<file path="src/rtl/dram_port_arbiter.sv">
// Round-robin arbiter giving four cores one-at-a-time access to a single-port DRAM.
// Write ack 2 cycles after the IDLE sample, read ack 2+READ_LATENCY; requests are held by the core until acked.
module dram_port_arbiter #(
  parameter int N_CORES      = 4,
  parameter int ADDR_W       = 16,
  parameter int DATA_W       = 8,
  parameter int READ_LATENCY = 2
) (
  input  logic                      i_clk,
  input  logic                      i_rst,
  input  logic [N_CORES-1:0]        i_req_rd,
  input  logic [N_CORES-1:0]        i_req_wr,
  input  logic [N_CORES*ADDR_W-1:0] i_addr,
  input  logic [N_CORES*DATA_W-1:0] i_wdata,
  output logic [N_CORES-1:0]        o_ack,
  output logic [DATA_W-1:0]         o_rdata,
  output logic                      o_busy,
  output logic [ADDR_W-1:0]         o_mem_addr,
  output logic [DATA_W-1:0]         o_mem_wdata,
  output logic                      o_mem_rden,
  output logic                      o_mem_wren,
  input  logic [DATA_W-1:0]         i_mem_q
);

  localparam int IDX_W = (N_CORES > 1) ? $clog2(N_CORES) : 1;
  localparam int CNT_W = (READ_LATENCY > 1) ? $clog2(READ_LATENCY) : 1;

  typedef enum logic [1:0] {S_IDLE, S_ISSUE, S_WAIT, S_DONE} state_t;

  state_t              state_q, state_d;
  logic [IDX_W-1:0]    ptr_q, ptr_d;
  logic [IDX_W-1:0]    win_q, win_d;
  logic                wr_q, wr_d;
  logic [ADDR_W-1:0]   addr_q, addr_d;
  logic [DATA_W-1:0]   wdata_q, wdata_d;
  logic [CNT_W-1:0]    cnt_q, cnt_d;
  logic [DATA_W-1:0]   rdata_q, rdata_d;

  logic [N_CORES-1:0]  req;
  logic                grant_vld;
  logic [IDX_W-1:0]    grant_idx;
  logic [IDX_W-1:0]    cand;

  assign req = i_req_rd | i_req_wr;

  // Scan from the farthest offset down so the requester closest to the pointer wins.
  always_comb begin
    grant_vld = 1'b0;
    grant_idx = '0;
    cand      = '0;
    for (int i = N_CORES - 1; i >= 0; i--) begin
      cand = IDX_W'((32'(ptr_q) + 32'(i)) % 32'(N_CORES));
      if (req[cand]) begin
        grant_vld = 1'b1;
        grant_idx = cand;
      end
    end
  end

  always_ff @(posedge i_clk or posedge i_rst) begin
    if (i_rst) begin
      state_q <= S_IDLE;
      ptr_q   <= '0;
      win_q   <= '0;
      wr_q    <= 1'b0;
      addr_q  <= '0;
      wdata_q <= '0;
      cnt_q   <= '0;
      rdata_q <= '0;
    end else begin
      state_q <= state_d;
      ptr_q   <= ptr_d;
      win_q   <= win_d;
      wr_q    <= wr_d;
      addr_q  <= addr_d;
      wdata_q <= wdata_d;
      cnt_q   <= cnt_d;
      rdata_q <= rdata_d;
    end
  end

  always_comb begin
    state_d = state_q;
    ptr_d   = ptr_q;
    win_d   = win_q;
    wr_d    = wr_q;
    addr_d  = addr_q;
    wdata_d = wdata_q;
    cnt_d   = cnt_q;
    rdata_d = rdata_q;
    case (state_q)
      S_IDLE: begin
        if (grant_vld) begin
          // A simultaneous rd+wr from one core services the write; the read stays pending.
          win_d   = grant_idx;
          wr_d    = i_req_wr[grant_idx];
          addr_d  = i_addr[grant_idx*ADDR_W +: ADDR_W];
          wdata_d = i_wdata[grant_idx*DATA_W +: DATA_W];
          state_d = S_ISSUE;
        end
      end
      S_ISSUE: begin
        if (wr_q) begin
          state_d = S_DONE;
        end else begin
          cnt_d   = CNT_W'(READ_LATENCY - 1);
          state_d = S_WAIT;
        end
      end
      S_WAIT: begin
        if (cnt_q == '0) begin
          rdata_d = i_mem_q;
          state_d = S_DONE;
        end else begin
          cnt_d = cnt_q - 1'b1;
        end
      end
      S_DONE: begin
        ptr_d   = (win_q == IDX_W'(N_CORES - 1)) ? '0 : win_q + 1'b1;
        state_d = S_IDLE;
      end
      default: state_d = S_IDLE;
    endcase
  end

  always_comb begin
    o_ack      = '0;
    o_busy     = (state_q != S_IDLE);
    o_mem_rden = (state_q == S_ISSUE) && !wr_q;
    o_mem_wren = (state_q == S_ISSUE) && wr_q;
    if (state_q == S_DONE) begin
      o_ack[win_q] = 1'b1;
    end
  end

  assign o_rdata     = rdata_q;
  assign o_mem_addr  = addr_q;
  assign o_mem_wdata = wdata_q;

endmodule
</file>
<file path="config.mk">
export PLATFORM = ihp-sg13g2
export DESIGN_NAME = dram_port_arbiter
export DESIGN_NICKNAME = d
export VERILOG_FILES = /design/src/rtl/dram_port_arbiter.sv
export SDC_FILE = /design/constraint.sdc
export NUM_CORES = 1
export LEC_CHECK = 0
export BUFFER_PORTS_ARGS = -buffer_cell sg13g2_buf_2
export CAP_MARGIN = 30
export CORE_ASPECT_RATIO = 0.6
export CORE_MARGIN = 17
export CORE_UTILIZATION = 46
export DETAILED_ROUTE_END_ITERATION = 10
export GPL_TIMING_DRIVEN = 0
export MAX_ROUTING_LAYER = Metal4
export PLACE_DENSITY = 0.87
export SYNTH_ARGS = -nofsm -noshare
export SYNTH_HDL_FRONTEND = slang
export SYNTH_SLANG_ARGS = --single-unit
export TNS_END_PERCENT = 1
</file>
<file path="constraint.sdc">
create_clock -name i_clk -period 1.6 [get_ports i_clk]
set_input_delay 0.24 -clock i_clk [delete_from_list [all_inputs] [get_ports i_clk]]
set_output_delay 0.24 -clock i_clk [all_outputs]
set_load 0.05 [all_outputs]
</file>
==> flow_summary.json <==
{
  "grt_overflow": 0,
  "die_area_sq_mm": 0.0174,
  "min_period_over_period_pct": 93.1,
  "initialDrtViolationCount": 150,
  "coreArea_sq_mm": 0.00896,
  "synth_flop_cell": "dfrbpq_1",
  "max_freq_mhz": 672,
  "grt_usage_pct": 13.1,
  "clk_pin_slew_ns": 0.04,
  "port_buffers": 152,
  "endpoint_kind": "flip-flop",
  "wl_metal2_um": 5590,
  "critPathLaunchType": "flip-flop",
  "max-slew-margin-rel_pct": 89.5,
  "start_util_pct": 48.3,
  "status": "finished, final reports clean",
  "tapCellCount": 0,
  "antenna_left": 0,
  "wl_metal4_um": 164,
  "die_h_um": 109,
  "netlist_instances": 242,
  "drive_gt1_share_pct": 42.1,
  "dpl.cell_count": 413,
  "dp_hpwl_um": 10200,
  "yosysMostFrequentCell": "mux2_1",
  "wl_metal3_um": 6270,
  "ios": 153,
  "stdcell_area_sq_mm": 0.00600,
  "synth.area.top_cells": "dfrbpq_1, mux2_1, nand2_1",
  "required_ns": 1.71,
  "grt_max_degree": 9,
  "rsz0062_at_grt": "no",
  "grt_pass1_vias": 2739,
  "p_per_area_mw_per_mm2": 918,
  "crit_fanout": 8,
  "htree_levels": 3,
  "setup_viol": 0,
  "die_w_um": 159,
  "hold_violations": 0,
  "drt_drc_violations_left": 0,
  "syn_area_sq_mm": 0.00433,
  "ir_drop_v": 0.0148,
  "clock_skew_ns": 0.00538,
  "viasPerCell": 5.64,
  "yosysSeqAreaShare_pct": 45.2,
  "grt_antenna_before_repair": 0,
  "final_cell_count_no_fill": 423,
  "netlist.area_leader.share_pct": 45.2,
  "drt-total-wl_um": 12000,
  "vias": 2385,
  "hold_path.class": "in -> reg",
  "cts_hold_buf": 0,
  "area_delta_synth_final_pct": 38.6,
  "synth.avg_cell_area_sq_um": 17.9,
  "clock_path_buffers": 2,
  "clock-sinks": 40,
  "cts_tree": "done",
  "ys_ff_latch": 40,
  "yosysUniqueCellTypes": 23,
  "routabilityCongestion": 0.775,
  "clock-root-buffer": "buf_4",
  "drv_fanout": 0,
  "cp.arrival_ns": 1.59,
  "p_leak_nw": 232,
  "synth_top_area_cell": "dfrbpq_1",
  "dr.pass1.iters": 4,
  "rows": 19,
  "slew_violations": 0,
  "final.min_clock_period_ns": 1.49,
  "yosysWarnings": 1,
  "dpl_cell_area_sq_mm": 0.00585,
  "diodes": 0,
  "clk_latency_ns": 0.23,
  "grt_pass1_wl_um": 18200,
  "ys_top_cells_by_count": "mux2_1, nand2_1, dfrbpq_1, a22oi_1, nor2_1",
  "top_layer_used": "Metal4",
  "crit_type": "reg -> reg",
  "layout.nets": 539,
  "post_cts_resize_count": 0,
  "cts_made_buffers": 9,
  "routedWlPerCell_um": 28.4,
  "tightest_slew_ns": 0.262,
  "max_cap_viol_count": 0,
  "synth.net_count": 356
}
## placed cells by master, fill, tap and decap left out, drive strengths merged
cell type,Yosys,routed
nor2,10,10
buf,14,195
a21oi,4,4
o21ai,7,7
nand4,1,1
inv,7,7
nor3,4,4
a22oi,27,27
mux2,58,58
nor2b,1,1
a221oi,2,2
nand2,55,55
nand2b,3,3
nand3,2,2
dfrbpq,40,40
xor2,1,1
or2,4,4
a21o,2,2
## metrics by stage
step                      TNS [ns]  setup WS, ns  util [%]  hold slack, ns  total power, mW
after floorplan                  0         0.356         -           0.274             4.24
after global placement           0         0.138      63.7           0.269             4.93
after detailed placement     -1.22       -0.0714      65.3           0.273             5.08
after CTS                        0        0.0949      66.7           0.201             5.50
after global routing             0     0.0000693      67.0           0.185             5.80
final                            0         0.111      67.0           0.209             5.51
## where the power goes
group | internal (mW) | switching [mW] | total [mW]
registers | 2.06 | 0.187 | 2.25
clock network | 0.206 | 0.213 | 0.419
logic | 1.17 | 1.68 | 2.85
## layer usage
metal / global-route usage (%) / up-vias
Metal1: - / 1250
Metal2: 20.7 / 1096
Metal3: 17.3 / 39
Metal4: 0 / 0
Metal5: - / -
## kinds of logic after synthesis
| family | synth area share, % |
|---|---|
| muxes | 24.3 |
| xor gates and xnor gates | 0.335 |
| AOI/OAI and AO/OA | 10.3 |
| and+or+nand+nor | 14.5 |
| DFF | 45.2 |
| buffers and inverters | 5.36 |
## repair_timing
action | CTS | global route
hold endpoints to repair | 0 | 0
endpoints found under the setup margin | 0 | 16
setup buffers | 0 | 1
## flip-flops by register name, summed over array words and instances (netlist names)
signal	count
o_mem_addr	16
cnt_q	1
o_mem_wdata	8
ptr_q	2
state_q	2
win_q	2
wr_q	1
o_rdata	8
## area by class of cell
class | instances | area [sq um]
Clock buffer | 9 | 131
Sequential cell | 40 | 1960
Inverter | 7 | 38.1
Fill cell | 438 | 2960
Buffer | 14 | 194
Timing Repair Buffer | 172 | 1540
Multi-Input combinational cell | 181 | 2140
## critical path, stage by stage, from the launching register on
cell and delay (ns):
dfrbpq_1 0.21, o21ai_1 0.06, nand3_1 0.10, a22oi_1 0.10, buf_4 0.15, buf_4 0.12
buf_1 0.24, mux2_1 0.22, a22oi_1 0.09, nand2_1 0.08
## path summary, 6_finish.rpt
path	from	end	slack (ns)	cells after the start
max in group asynchronous	i_rst	win_q[0]	0.86	4
min	i_mem_q[7]	o_rdata[7]	0.21	2
max reg2reg	ptr_q[1]	o_mem_addr[5]	0.11	9
max	ptr_q[1]	o_mem_addr[5]	0.11	9
min in group asynchronous	i_rst	state_q[0]	0.42	3
min reg2reg	o_mem_addr[13]	o_mem_addr[13]	0.28	2
(Power assumes the default switching activity.)
